File: src/rtl/ysyx_22050598_trap_ctrl_pkg.sv
// Shared constants for the ecall/mret trap sequencer: default widths, one-hot state codes
// and trap kind.
package ysyx_22050598_trap_ctrl_pkg;

  localparam int unsigned TrapXlen = 64;
  localparam int unsigned TrapCntW = 16;

  localparam logic [2:0] TrapIdle  = 3'b001;
  localparam logic [2:0] TrapIssue = 3'b010;
  localparam logic [2:0] TrapRedir = 3'b100;

  typedef enum logic {
    TrapEcall = 1'b0,
    TrapMret  = 1'b1
  } trap_kind_e;

endpackage

File: src/rtl/ysyx_22050598_trap_ctrl.sv
// Ecall/mret sequencer between EX and the CSR file: strobes the CSR file, captures the
// returned target PC and redirects IF over a valid/ready handshake.
module ysyx_22050598_trap_ctrl
  import ysyx_22050598_trap_ctrl_pkg::*;
#(
  parameter int unsigned XLEN  = TrapXlen,
  parameter int unsigned CNT_W = TrapCntW
) (
  input  logic             clk,
  input  logic             rst,
  input  logic             ex_valid_i,
  input  logic             ex_inst_is_ecall_i,
  input  logic             ex_inst_is_mret_i,
  input  logic [XLEN-1:0]  ex_pc_i,
  input  logic [XLEN-1:0]  csr_rd_pc_data_i,
  input  logic             if_redirect_ready_i,
  output logic             csr_ecall_o,
  output logic             csr_mret_o,
  output logic [XLEN-1:0]  csr_ecall_pc_o,
  output logic             flush_o,
  output logic             stall_o,
  output logic             redirect_valid_o,
  output logic [XLEN-1:0]  redirect_pc_o,
  output logic [CNT_W-1:0] trap_cnt_o
);

  localparam logic [XLEN-1:0] AlignMask = ~{{(XLEN-2){1'b0}}, 2'b11};

  logic [2:0]       state_q, state_d;
  trap_kind_e       kind_q, kind_d;
  logic [XLEN-1:0]  pc_q, pc_d;
  logic [XLEN-1:0]  target_q, target_d;
  logic [CNT_W-1:0] cnt_q, cnt_d;
  logic             stall_q, stall_d;
  logic             in_issue, in_redir;

  always_comb begin
    state_d  = state_q;
    kind_d   = kind_q;
    pc_d     = pc_q;
    target_d = target_q;
    cnt_d    = cnt_q;
    unique case (state_q)
      TrapIdle: begin
        if (ex_valid_i && (ex_inst_is_ecall_i || ex_inst_is_mret_i)) begin
          state_d = TrapIssue;
          kind_d  = ex_inst_is_ecall_i ? TrapEcall : TrapMret;
          pc_d    = ex_pc_i;
          cnt_d   = cnt_q + CNT_W'(1);
        end
      end
      TrapIssue: begin
        // CSR data is still the pre-update value here (mtvec or old mepc).
        target_d = csr_rd_pc_data_i & AlignMask;
        state_d  = TrapRedir;
      end
      TrapRedir: begin
        if (if_redirect_ready_i) state_d = TrapIdle;
      end
      default: state_d = TrapIdle;
    endcase
  end

  assign stall_d = (state_d != TrapIdle);

  always_ff @(posedge clk) begin
    if (rst) begin
      state_q  <= TrapIdle;
      kind_q   <= TrapEcall;
      pc_q     <= '0;
      target_q <= '0;
      cnt_q    <= '0;
      stall_q  <= 1'b0;
    end else begin
      state_q  <= state_d;
      kind_q   <= kind_d;
      pc_q     <= pc_d;
      target_q <= target_d;
      cnt_q    <= cnt_d;
      stall_q  <= stall_d;
    end
  end

  always_comb begin
    in_issue         = (state_q == TrapIssue);
    in_redir         = (state_q == TrapRedir);
    csr_ecall_o      = in_issue && (kind_q == TrapEcall);
    csr_mret_o       = in_issue && (kind_q == TrapMret);
    csr_ecall_pc_o   = csr_ecall_o ? pc_q : '0;
    flush_o          = in_issue || in_redir;
    stall_o          = stall_q;
    redirect_valid_o = in_redir;
    redirect_pc_o    = in_redir ? target_q : '0;
    trap_cnt_o       = cnt_q;
  end

endmodule
File: config.mk
export PLATFORM = ihp-sg13g2
export DESIGN_NAME = ysyx_22050598_trap_ctrl
export DESIGN_NICKNAME = d
export VERILOG_FILES = /design/src/rtl/ysyx_22050598_trap_ctrl_pkg.sv /design/src/rtl/ysyx_22050598_trap_ctrl.sv
export SDC_FILE = /design/constraint.sdc
export NUM_CORES = 1
export LEC_CHECK = 0
export BUFFER_PORTS_ARGS = -buffer_cell sg13g2_buf_2
export CORE_MARGIN = 20
export CORE_UTILIZATION = 51
export DETAILED_ROUTE_END_ITERATION = 6
export GPL_TIMING_DRIVEN = 0
export PLACE_DENSITY = 0.82
export SLEW_MARGIN = 20
export SYNTH_ARGS = -nofsm -noshare
export SYNTH_HDL_FRONTEND = slang
export SYNTH_SLANG_ARGS = --single-unit
File: constraint.sdc
create_clock -name clk -period 1.39 [get_ports clk]
set_input_delay 0.2085 -clock clk [delete_from_list [all_inputs] [get_ports clk]]
set_output_delay 0.2085 -clock clk [all_outputs]
set_load 0.01 [all_outputs]
File: ihp-sg13g2_excerpts/config.mk
# From ihp-sg13g2/config.mk (excerpt)
# The design's config.mk overrides what is set with ?=.
export DONT_USE_CELLS += \
sg13g2_lgcp_1 \
sg13g2_sighold \
sg13g2_slgcp_1 \
sg13g2_dfrbp_2
export CORE_MARGIN ?= 17.5
export PLACE_DENSITY ?= 0.65
export MIN_ROUTING_LAYER    ?= Metal2
export MAX_ROUTING_LAYER    ?= Metal5
File: ihp-sg13g2_excerpts/tech.lef
# From ihp-sg13g2/lef/sg13g2_tech.lef (excerpt)
LAYER Metal2
  TYPE ROUTING ;
  DIRECTION VERTICAL ;
  PITCH 0.48 ;
  WIDTH 0.20 ;
END Metal2
LAYER Metal3
  TYPE ROUTING ;
  DIRECTION HORIZONTAL ;
  PITCH 0.42 ;
  WIDTH 0.20 ;
END Metal3
LAYER Metal4
  TYPE ROUTING ;
  DIRECTION VERTICAL ;
  PITCH 0.48 ;
  WIDTH 0.20 ;
END Metal4
LAYER Metal5
  TYPE ROUTING ;
  DIRECTION HORIZONTAL ;
  PITCH 0.42 ;
  WIDTH 0.20 ;
END Metal5
# From ihp-sg13g2/lef/sg13g2_stdcell.lef (excerpt)
SITE CoreSite
  CLASS CORE ;
  SIZE 0.48 BY 3.78 ;
END CoreSite
File: ihp-sg13g2_excerpts/setRC.tcl
# From ihp-sg13g2/setRC.tcl (excerpt)
# Resistance in kohm and capacitance in pF, per um of wire. Final timing uses extracted values instead.
set_layer_rc -layer Metal2 -resistance 2.53519E-03 -capacitance 1.69121E-04
set_layer_rc -layer Metal3 -resistance 1.54329E-03 -capacitance 1.82832E-04
set_layer_rc -layer Metal4 -resistance 6.31424E-04 -capacitance 1.66454E-04
set_layer_rc -layer Metal5 -resistance 6.84051E-04 -capacitance 8.57431E-05
set_wire_rc -signal -resistance 2.07259E-03 -capacitance 1.73072E-04
set_wire_rc -clock -resistance 2.48603E-03 -capacitance 1.44812E-04
File: ihp-sg13g2_excerpts/cells.lib
/* An excerpt, not the whole library; the values are those that the flow read. It holds, for a
   selection of cell families, the type with the most total area after synthesis of run 1. It also
   covers part of the worst setup path after synthesis of run 1. Delay tables are given for some
   arcs of that path. Everything else is left out. */
/* ihp-sg13g2/lib/sg13g2_stdcell_typ_1p20V_25C.lib */
library (sg13g2_stdcell_typ_1p20V_25C) {
  delay_model : table_lookup;
  capacitive_load_unit (1,pf);
  leakage_power_unit : "1pW";
  time_unit : "1ns";
  voltage_unit : "1V";
  nom_temperature : 25;
  nom_voltage : 1.2;
  operating_conditions (sg13g2_stdcell_typ_1p20V_25C) {
    process : 1;
    temperature : 25;
    voltage : 1.2;
  }
  lu_table_template (TIMING_DELAY_7x7ds1) {
    variable_1 : input_net_transition;
    variable_2 : total_output_net_capacitance;
  }
  cell (sg13g2_a21oi_1) {
    area : 9.072;
    cell_leakage_power : 114.477;
    pin (Y) {
      direction : "output";
      function : "!((A1*A2)+B1)";
    }
    pin (A1) {
      direction : "input";
      capacitance : 0.00301392;
      rise_capacitance : 0.00298592;
      fall_capacitance : 0.00304192;
    }
    pin (A2) {
      direction : "input";
      capacitance : 0.00304949;
      rise_capacitance : 0.00309582;
      fall_capacitance : 0.00300316;
    }
    pin (B1) {
      direction : "input";
      capacitance : 0.00287829;
      rise_capacitance : 0.0029488;
      fall_capacitance : 0.00280779;
    }
  }
  cell (sg13g2_and2_1) {
    area : 9.072;
    cell_leakage_power : 137.61;
    pin (X) {
      direction : "output";
      function : "(A*B)";
    }
    pin (A) {
      direction : "input";
      capacitance : 0.00254256;
      rise_capacitance : 0.00254437;
      fall_capacitance : 0.00254074;
    }
    pin (B) {
      direction : "input";
      capacitance : 0.00253612;
      rise_capacitance : 0.0025895;
      fall_capacitance : 0.00248274;
    }
  }
  cell (sg13g2_dfrbpq_1) {
    area : 48.9888;
    cell_leakage_power : 510.516;
    pin (Q) {
      direction : "output";
      function : "IQ";
    }
    pin (CLK) {
      direction : "input";
      capacitance : 0.00276968;
      rise_capacitance : 0.00296935;
      fall_capacitance : 0.00253673;
    }
    pin (D) {
      direction : "input";
      capacitance : 0.00141962;
      rise_capacitance : 0.00140953;
      fall_capacitance : 0.00142972;
    }
    pin (RESET_B) {
      direction : "input";
      capacitance : 0.00508666;
      rise_capacitance : 0.00509659;
      fall_capacitance : 0.00507838;
    }
    ff (IQ,IQN) {
      clear : "RESET_B'";
      clocked_on : "CLK";
      next_state : "D";
    }
  }
  cell (sg13g2_nand2_1) {
    area : 7.2576;
    cell_leakage_power : 81.2456;
    pin (Y) {
      direction : "output";
      function : "!(A*B)";
    }
    pin (A) {
      direction : "input";
      capacitance : 0.00288593;
      rise_capacitance : 0.00292764;
      fall_capacitance : 0.00284422;
    }
    pin (B) {
      direction : "input";
      capacitance : 0.00297812;
      rise_capacitance : 0.00309603;
      fall_capacitance : 0.0028602;
    }
  }
  cell (sg13g2_nand4_1) {
    area : 10.8864;
    pin (Y) {
      direction : "output";
      function : "!(A*B*C*D)";
      timing () {
        related_pin : "D";
        timing_sense : negative_unate;
        timing_type : combinational;
        cell_fall (TIMING_DELAY_7x7ds1) {
          index_1 ("0.0186, 0.0966, 0.174, 0.3294, 0.6408, 1.263, 2.5074");
          index_2 ("0.001, 0.0234, 0.039, 0.0648, 0.108, 0.18, 0.3");
          values ( \
            "0.0829563, 0.26089, 0.383439, 0.585524, 0.924268, 1.4886, 2.429", \
            "0.108794, 0.289985, 0.412895, 0.615797, 0.954387, 1.51909, 2.45905", \
            "0.1265, 0.313436, 0.436884, 0.639755, 0.978807, 1.54337, 2.48389", \
            "0.15249, 0.354015, 0.480567, 0.684932, 1.02435, 1.58912, 2.53059", \
            "0.187634, 0.422377, 0.557601, 0.77073, 1.11463, 1.68012, 2.62139", \
            "0.228723, 0.531543, 0.685669, 0.918641, 1.28188, 1.86062, 2.80524", \
            "0.284925, 0.693449, 0.885356, 1.15815, 1.56272, 2.18255, 3.1595" \
          );
        }
      }
    }
    pin (A) {
      direction : "input";
      capacitance : 0.00287103;
      rise_capacitance : 0.00290247;
      fall_capacitance : 0.00283958;
    }
    pin (B) {
      direction : "input";
      capacitance : 0.00301034;
      rise_capacitance : 0.00310698;
      fall_capacitance : 0.00291369;
    }
    pin (C) {
      direction : "input";
      capacitance : 0.00302907;
      rise_capacitance : 0.00313842;
      fall_capacitance : 0.00291972;
    }
    pin (D) {
      direction : "input";
      capacitance : 0.00299934;
      rise_capacitance : 0.00312127;
      fall_capacitance : 0.00287742;
    }
  }
  cell (sg13g2_nor4_2) {
    area : 21.7728;
    pin (Y) {
      direction : "output";
      function : "!(A+B+C+D)";
      timing () {
        related_pin : "D";
        timing_sense : negative_unate;
        timing_type : combinational;
        cell_rise (TIMING_DELAY_7x7ds1) {
          index_1 ("0.0186, 0.0966, 0.174, 0.3294, 0.6408, 1.263, 2.5074");
          index_2 ("0.001, 0.0468, 0.078, 0.1296, 0.216, 0.36, 0.6");
          values ( \
            "0.0622659, 0.339914, 0.524625, 0.829638, 1.33947, 2.18925, 3.60652", \
            "0.0865372, 0.365531, 0.550956, 0.856861, 1.36738, 2.21835, 3.6346", \
            "0.10441, 0.392836, 0.578081, 0.88404, 1.39485, 2.24543, 3.66182", \
            "0.129409, 0.45039, 0.636735, 0.941819, 1.453, 2.30386, 3.72115", \
            "0.166101, 0.55329, 0.753328, 1.06395, 1.57442, 2.42375, 3.84058", \
            "0.220015, 0.705173, 0.942359, 1.28658, 1.81679, 2.66525, 4.07752", \
            "0.301002, 0.919793, 1.21571, 1.63282, 2.23821, 3.14494, 4.57077" \
          );
        }
      }
    }
    pin (A) {
      direction : "input";
      capacitance : 0.00575888;
      rise_capacitance : 0.00569235;
      fall_capacitance : 0.0058254;
    }
    pin (B) {
      direction : "input";
      capacitance : 0.00571716;
      rise_capacitance : 0.00569981;
      fall_capacitance : 0.0057345;
    }
    pin (C) {
      direction : "input";
      capacitance : 0.00567206;
      rise_capacitance : 0.00570015;
      fall_capacitance : 0.00564397;
    }
    pin (D) {
      direction : "input";
      capacitance : 0.00553397;
      rise_capacitance : 0.00571868;
      fall_capacitance : 0.00534926;
    }
  }
}
# The excerpt's cells in the synthesized netlist of run 1
# synth_cell_usage
cell	count	area_um2
dfrbpq_1	147	7201.4
nand2_1	260	1887.0
a21oi_1	131	1188.4
and2_1	129	1170.3
nor4_2	5	108.9
nand4_1	4	43.5
other types (24)	144	1573.1
all cells	820	13172.5

# Worst setup path after synthesis of run 1, arc by arc
# No wires, ideal clock.
# synth_launch
kind	register -> register
launch_clock_arrival_ns	0.0000
# synth_path_arcs
cell	pins	edges	input_transition_ns	load_cap_pF	arc_delay_ns
dfrbpq_1	CLK to Q	rise to rise	0.0000	0.0187	0.1988
buf_8	A to X	rise to rise	0.0851	0.0199	0.0956
and4_1	A to X	rise to rise	0.0265	0.0031	0.1247
nand4_1	D to Y	rise to fall	0.0402	0.0036	0.1104
buf_4	A to X	fall to fall	0.0861	0.0323	0.1168
nor4_2	D to Y	fall to rise	0.0410	0.0051	0.0941
mux2_1	S to X	rise to fall	0.1191	0.0014	0.1794
# synth_capture
t_arrival_ns	0.9199
required_time_ns	1.2682
path_slack_ns	0.3483

==> run metrics, run 1 <==
status=complete, but fails checks; failing checks=fanout limit, setup timing; Max Clk Rate=between 600 and 700 MHz; post-route ant nets=0; WL/cell=28.75 um; Worst path slowest cell=dfrbpq_2; hold wc startpoint=ex_pc_i[44]; first-pass GRT wire length=56920 um; sequential area share after synthesis=0.5467; Chip Width=200.7 um; min Tclk post-route=1.546 ns; Setup CP Type=reg2out; Tightest Pin Transition=roughly 0.25 ns; leakage=roughly 0.47 uW; placed standard-cell area=17200 um^2; I/O pin cnt=283; drt drc=0; fin. max-slew vios=0; Final Power=11710 uW; CTS Buffer Depth=3; initial cell density of the core=0.5302; Switching Fraction=0.1690; worst vdd ir=15080 uV; Max Cap Violations=0; CP max stage delay=0.20 ns; Die Height=200.7 um; drt initial violations=551; Max Clock Skew=approximately 0.005 ns; nets=1572; final instance area=20800 um^2; H-tree depth=5; core box area=between 20000 and 25000 um^2; FP Rows=just over 40; Vias/cell=about 5.4; hold crit path type=in2reg; Setup-failing EPs final=120; DRT Metal2 WL=22260 um; Util after Layout=0.8372; Vias=7892; root buffer cell=buf_8; worst skew pair latency=~0.37 ns; Layout Cells excl Fill=around 1400; Layout Area Growth over Synthesis=57.92%; HPWL after DPL=27940 um; largest net degree at the start of global routing=17; Top FF cell, synth=dfrbpq_1; First-pass DRT Iterations=4; CTS Buf Count=49; Placer Congestion=approximately 0.58; Worst setup EP type=output pin; share of cells above drive strength 1=0.2912; Worst slew margin=0.9019; WL final=~42000 um; Clk pin slew, worst setup/hold paths=0.03 ns; # diodes=0; crit-path most repeated cell=buf_16; Final Cycle Share=1.112; most common cell after layout, fill and taps aside=buf_2; Pint=9728 uW; Port Buf Inserts=277; GRT Total Usage=0.1276; WP data required=approximately 1.2 ns; Setup TNS=-11.83 ns; clock sink total=147; setup ws final=-0.1557 ns; crit-path cells=nor2_2 -> nand2_2 -> nor2_2 -> buf_8 -> buf_16 -> buf_16 -> buf_16 -> and2_1 -> buf_2; CTS tree=built; Yosys reg bits=147; Hold Vio Cnt, Final=0; post-synthesis cell count=between 800 and 900; Yosys warnings=1; Sw Pwr=roughly 2000 uW; Netlist Area Pre-Place=around 13000 um^2; routed length on Metal3=16450 um; clock share of power=0.426; initial antenna violation count=0; max-fanout violation count=1; Syn Area/Cell=roughly 16 um^2; CP max FO=8; unrepaired setup endpoints after global routing=true; vias in the first global route=7492; die area=slightly above 40000 um^2; total gr overflow=0; dpl cells=1305; Reg2Reg Launch Point=state_q[2]; sequential share of power=0.509; Comb pwr share=0.065; Arr. time, crit path=1.34 ns; startpoint types=flop; commonest non-fill, non-tap cells in the layout=buf_2 (298), nand2_1 (259), tiehi (147); pwr/cell area=562.7 nW/um^2; worst setup path start=state_q[0]; synth unique cells=30; Tap Cells=0; Metal4 wire len=2935 um
-- layout make-up --
class | instances | area, um^2
buffer | 65 | 974.3
clock buffer | 49 | 1504
clock inverter | 13 | 70.76
fill | 862 | 4044
inverter | 9 | 48.99
multi-input combinational | 594 | 5137
sequential | 147 | 7205
tie | 149 | 1081
timing repair buffer | 423 | 4781
-- path summary, 6_finish.rpt --
kind | end | slack (ns) | cells past startpoint
setup / recovery | csr_ecall_pc_o[26] | -0.16 | 9
hold reg to reg | pc_q[56] | 0.29 | 2
setup reg to reg | pc_q[26] | 0.08 | 10
hold / removal | pc_q[44] | 0.02 | 3
-- cells in the mapped netlist (all sizes together), types with 2 or more instances --
cell type / instances / area share
and4: 2 / 0.0022
nor2b: 8 / 0.0055
inv: 9 / 0.0037
a21oi: 131 / 0.090
dfrbpq: 147 / 0.55
o21ai: 3 / 0.0021
nor2: 23 / 0.013
nor3: 8 / 0.0072
nor4: 5 / 0.0083
nand4: 4 / 0.0033
nand2: 260 / 0.14
buf: 68 / 0.060
mux2: 12 / 0.017
nand2b: 2 / 0.0014
and2: 129 / 0.089
-- routing by layer --
layer,track usage,up-vias,part of all wire
Metal1,-,3846,-
Metal2,0.3386,3651,0.53
Metal3,0.1867,393,0.39
Metal5,0,-,0.00034
Metal4,0.002111,2,0.070
-- sequential cells by signal (all words and copies together) (netlist names) --
signal / cells
pc_q: 64
stall_o: 1
target_q: 62
state_q: 3
trap_cnt_o: 16
kind_q: 1
-- power by group through the flow --
stage          sequential [uW]  clock [uW]  combinational, uW
3_5_place_dp              6000           0                561
2_1_floorplan             5990           0                305
5_1_grt                   5970        5200                824
4_1_cts                   5950        4970                687
6_report                  5960        4990                760
3_3_place_gp              5990           0                510
-- critical path: cells and delay by family (launching register included) --
kind | cells | cell delay, ns
buf+inv | 5 | 0.40
simple gates | 4 | 0.35
flops | 1 | 0.20
-- what timing repair did --
action                                  CTS  global route
setup buffers                            10            15
cloned                                    0             0
hold buffers                             55             6
endpoints found under the setup margin  172           180
pin swaps                                 8             4
resized for setup                        66            50
hold endpoints to repair                 55             6
-- kinds of logic after synthesis --
logic type      count (synthesis)  synth area share
compound gates                135           0.09325
xor+xnor                        1          0.001102
buf+inv                        77           0.06377
flops                         147            0.5467
mux                            12           0.01653
other cells                     2          0.001102
simple gates                  446            0.2775
-- through the flow --
stage / setup slack [ns] / hold slack, ns
after floorplan: 0.3483 / 0.2740
after global placement: 0.2458 / 0.2843
after detailed placement: -0.4419 / 0.2882
after CTS: -0.2495 / 0.0005459
final: -0.1557 / 0.01551
after global routing: -0.2398 / -0.001101
Note: power is estimated with default switching activity, not from simulation.
==> inputs of run 2 (changes only) <==
--- a/config.mk
+++ b/config.mk
@@ -15,3 +15,4 @@
 export SYNTH_ARGS = -nofsm -noshare
 export SYNTH_HDL_FRONTEND = slang
 export SYNTH_SLANG_ARGS = --single-unit
+export TNS_END_PERCENT = 20
==> run 2 against run 1 <==
First-iteration DRC count is 26% higher. Critical path depth stayed put. Sequential share of layout area is 0.41 points higher. Clock power hardly changed. Setup slack worse by 0.024 ns. Count of clock-buffer cells in the layout stayed put. Combinational power is 0.5% lower. The flow still finishes with violations (fanout limit, setup timing).
==> run metrics, run 2 (synthesis results as in run 1) <==
Chip Width=200.7 um; die area=40280 um^2; Vias/cell=between 5 and 6; Max Cap Violations=0; Final Power=11700 uW; pre-CTS WS=-0.4419 ns; fin. max-slew vios=0; Tightest Pin Transition=0.2465 ns; drt initial violations=694; GRT Total Usage=0.1273; CTS Buffer Depth=3; nets=roughly 1600; CP max FO=8; leakage=0.4703 uW; Setup-failing EPs final=118; Port Buf Inserts=277; # diodes=0; largest net degree at the start of global routing=17; register with the most flip-flops=pc_q; commonest non-fill, non-tap cells in the layout=buf_2 (302), nand2_1 (259), tiehi (147); clock sink total=147; startpoint types=flop; FF/Latch Area=7205 um^2; Worst setup EP type=output pin; final instance area=20560 um^2; total gr overflow=0; max FFs per register=64; CTS tree=built; Layout Area Growth over Synthesis=56.07%; Clk pin slew, worst setup/hold paths=about 0.03 ns; Tap Cells=0; max-fanout violation count=1; worst setup path start=state_q[0]; WL final=~40000 um; First-pass DRT Iterations=5; worst vdd ir=20200 uV; Max Clock Skew=0.004340 ns; CTS Buf Count=49; min Tclk post-route=1.570 ns; WL/cell=28.61 um; placed standard-cell area=around 17000 um^2; Vias=between 7000 and 8000; status=complete, but fails checks; post-route ant nets=0; Worst slew margin=0.9017; share of cells above drive strength 1=0.2877; Hold Vio Cnt, Final=0; Final Cycle Share=1.130; setup ws final=-0.1800 ns; initial cell density of the core=0.5302; Max Clk Rate=636.9 MHz; pwr/cell area=569.1 nW/um^2; HPWL after DPL=27940 um; hold crit path type=in2reg; worst skew pair latency=~0.37 ns; root buffer cell=buf_8; Die Height=200.7 um; hold wc startpoint=ex_pc_i[54]; FP Rows=between 40 and 50; failing checks=fanout limit, setup timing; r2r setup slk=roughly 0.07 ns; initial antenna violation count=0; Arr. time, crit path=around 1.4 ns; Multi-input gate area=5131 um^2; fill count=just under 900; WP data required=1.18 ns; most common cell after layout, fill and taps aside=buf_2; Setup CP Type=reg2out; Placer Congestion=approximately 0.58; unrepaired setup endpoints after global routing=true; I/O pin cnt=283; Reg2Reg Launch Point=state_q[2]; vias in the first global route=7487; drt drc=0; Util after Layout=0.8274; first-pass GRT wire length=56730 um; core box area=24850 um^2; H-tree depth=5
## run 2: worst paths after layout
check,endpoint,cells after the start
min,pc_q[54],3
min reg2reg,pc_q[44],2
max,csr_mret_o,9
max reg2reg,pc_q[25],10
## run 2: stage by stage
stage,TNS (ns),instances,hold WS (ns)
after floorplan,0,967,0.2740
after global placement,0,1244,0.2843
after detailed placement,-29.39,1305,0.2882
after CTS,-22.17,1430,0.0005459
after global routing,-19.45,1439,0.001341
final,-10.72,1439,0.01617
## run 2: area by class of cell
type                       count  area share
sequential                   147      0.3505
multi-input combinational    594      0.2496
timing repair buffer         411      0.2205
clock buffer                  49     0.07316
tie                          149     0.05260
buffer                        67     0.04792
clock inverter                13    0.003442
inverter                       9    0.002383
## run 2: routing by layer
metal,vias up,track usage,wire (um)
Metal5,-,0,10
Metal4,4,0.002111,3169
Metal3,375,0.1864,16360
Metal2,3615,0.3376,21630
Metal1,3826,-,-
## run 2: what timing repair did
| action | 4_1_cts | 5_1_grt |
|---|---|---|
| pin swaps | 8 | 3 |
| endpoints found under the hold margin | 55 | 8 |
| cloned | 0 | 0 |
| setup buffers | 8 | 3 |
| hold buffers | 55 | 8 |
| setup endpoints to repair | 172 | 180 |
| resized for setup | 64 | 35 |
## run 2: critical path, cell delays in order (launching register included)
cell and delay, ns:
dfrbpq_2 0.20, nor2_2 0.08, buf_1 0.08, and2_1 0.11
buf_8 0.09, buf_8 0.08, buf_2 0.09, buf_8 0.09
and2_1 0.09, buf_2 0.10
## run 2: where the power goes
group          internal (uW)  switching [uW]
logic                    378             378
clock network           3440            1550
registers               5910            49.4
==> inputs of run 3 (changes only) <==
--- a/config.mk
+++ b/config.mk
@@ -9,8 +9,9 @@
 export CORE_MARGIN = 20
 export CORE_UTILIZATION = 51
 export DETAILED_ROUTE_END_ITERATION = 6
-export GPL_TIMING_DRIVEN = 0
+export HOLD_SLACK_MARGIN = 0.05
 export PLACE_DENSITY = 0.82
+export RECOVER_POWER = 25
 export SLEW_MARGIN = 20
 export SYNTH_ARGS = -nofsm -noshare
 export SYNTH_HDL_FRONTEND = slang
==> run 3 against run 2 <==
The flow still finishes with violations (fanout limit, setup timing). Cell area increased by 4.5%. Critical path depth decreased by 2. Core utilization increased by 3.8 points. Setup slack improved by 0.11 ns. Largest power group unchanged.
==> run metrics, run 3 (synthesis results as in run 1) <==
Setup TNS=-3.004 ns; Port Buf Inserts=278; pwr/cell area=around 550 nW/um^2; leakage=around 0.45 uW; Tap Cells=0; drt drc=0; Sw Pwr=2098 uW; core box area=24850 um^2; pre-CTS WS=-0.02344 ns; worst vdd ir=11220 uV; Clk pin slew, worst setup/hold paths=0.03 ns; Max Clock Skew=0.009712 ns; Comb pwr share=0.072; Chip Width=200.7 um; Setup-failing EPs final=101; Final Cycle Share=1.048; CTS Buf Count=slightly below 50; WL/cell=31.53 um; largest net degree at the start of global routing=17; Worst slew margin=0.8857; min Tclk post-route=1.456 ns; H-tree depth=5; Layout Cells excl Fill=1492; total gr overflow=0; Multi-input gate area=5140 um^2; CP max FO=8; HPWL after DPL=26420 um; clock sink total=about 150; Worst setup EP type=output pin; Arr. time, crit path=1.25 ns; Tightest Pin Transition=roughly 0.29 ns; root buffer cell=buf_8; Setup CP Type=reg2out; WP data required=1.18 ns; CTS Buffer Depth=3; max FFs per register=64; crit-path cells=nor2_2 -> nand2_2 -> buf_2 -> buf_4 -> buf_2 -> nand2b_1 -> buf_2; crit path buf inv count=4; worst skew pair latency=0.37 ns; GRT Total Usage=0.1408; FP Rows=around 40; clock share of power=0.426; WL final=approximately 47000 um; share of cells above drive strength 1=0.2661; fill count=720; hold crit path type=in2reg; die area=between 40000 and 50000 um^2; most common cell after layout, fill and taps aside=buf_2; fin. max-slew vios=0; Layout Area Growth over Synthesis=63.15%; startpoint types=flop; initial cell density of the core=0.5302; setup ws final=-0.06647 ns; Max Cap Violations=0; I/O pin cnt=roughly 280; post-route ant nets=0; Hold Vio Cnt, Final=0; crit-path most repeated cell=buf_2; register with the most flip-flops=pc_q; # diodes=0; CTS tree=built; Switching Fraction=0.1765; nets=around 1600; Pint=9788 uW; critical path's top delay family=buffers and inverters; failing checks=fanout limit, setup timing; Placer Congestion=around 0.58; drt initial violations=between 800 and 900; Vias=8666; commonest non-fill, non-tap cells in the layout=buf_2 (292), nand2_1 (259), tiehi (147); initial antenna violation count=0; unrepaired setup endpoints after global routing=true; Vias/cell=5.808; Die Height=roughly 200 um; first-pass GRT wire length=62360 um; First-pass DRT Iterations=5; dpl cells=between 1000 and 1500; FF/Latch Area=7203 um^2; vias in the first global route=between 7000 and 8000; sequential share of power=0.502; Max Clk Rate=686.6 MHz; status=complete, but fails checks; max-fanout violation count=1; CP max stage delay=roughly 0.19 ns; Worst path slowest cell=dfrbpq_1
-- run 3: worst min-delay path: stages --
cell and delay (ns):
buf_2 0.11, buf_1 0.13, nor2_1 0.05
-- run 3: cell type report --
class                           count  area share
Inverter                            9    0.002279
Timing Repair Buffer              531      0.2998
Tie cell                          149     0.05032
Clock buffer                       49     0.06999
Sequential cell                   147      0.3352
Clock inverter                     13    0.003293
Multi-Input combinational cell    594      0.2392
-- run 3: routing by layer --
| layer | wire length (um) | GRT usage | part of all wire | vias to the layer above |
|---|---|---|---|---|
| Metal1 | - | - | - | 3933 |
| Metal2 | 25440 | 0.3936 | 0.54 | 4134 |
| Metal3 | 17230 | 0.1863 | 0.37 | 592 |
| Metal4 | 4362 | 0.007889 | 0.093 | 7 |
| Metal5 | 21 | 0 | 0.00045 | - |
-- run 3: path summary, 6_finish.rpt --
kind | start | to | slack (ns) | cells after the start
worst max-delay path | state_q[0] | flush_o | -0.07 | 7
worst max register to register | state_q[2] | pc_q[29] | 0.09 | 7
worst min-delay path | rst | trap_cnt_o[0] | 0.16 | 3
worst min register to register | pc_q[8] | pc_q[8] | 0.30 | 2
-- run 3: what timing repair did --
item                                   in CTS  in global routing
gates resized for setup                    34                 33
cloned                                      0                  0
endpoints found under the hold margin     127                  0
pin swaps                                   4                  6
hold buffers                              127                  0
setup endpoints to repair                 138                145
setup buffers                               8                  2
-- run 3: metrics by stage --
stage	area [um^2]	utilization	power (uW)	hold slack [ns]
3_3_place_gp	17040	0.6860	6495	0.2832
6_report	21490	0.8650	11890	0.1639
5_1_grt	21490	0.8650	12160	0.1587
4_1_cts	21090	0.8486	11690	0.1359
3_5_place_dp	17060	0.6866	6519	0.2896
2_1_floorplan	14240	-	6293	0.2740
-- run 3: power by group through the flow --
| stage | clock network [uW] | logic [uW] | registers (uW) |
|---|---|---|---|
| floorplan | 0 | 305 | 5990 |
| global placement | 0 | 495 | 6000 |
| detailed placement | 0 | 514 | 6010 |
| CTS | 4970 | 758 | 5960 |
| global route | 5280 | 908 | 5970 |
| finish | 5070 | 851 | 5970 |
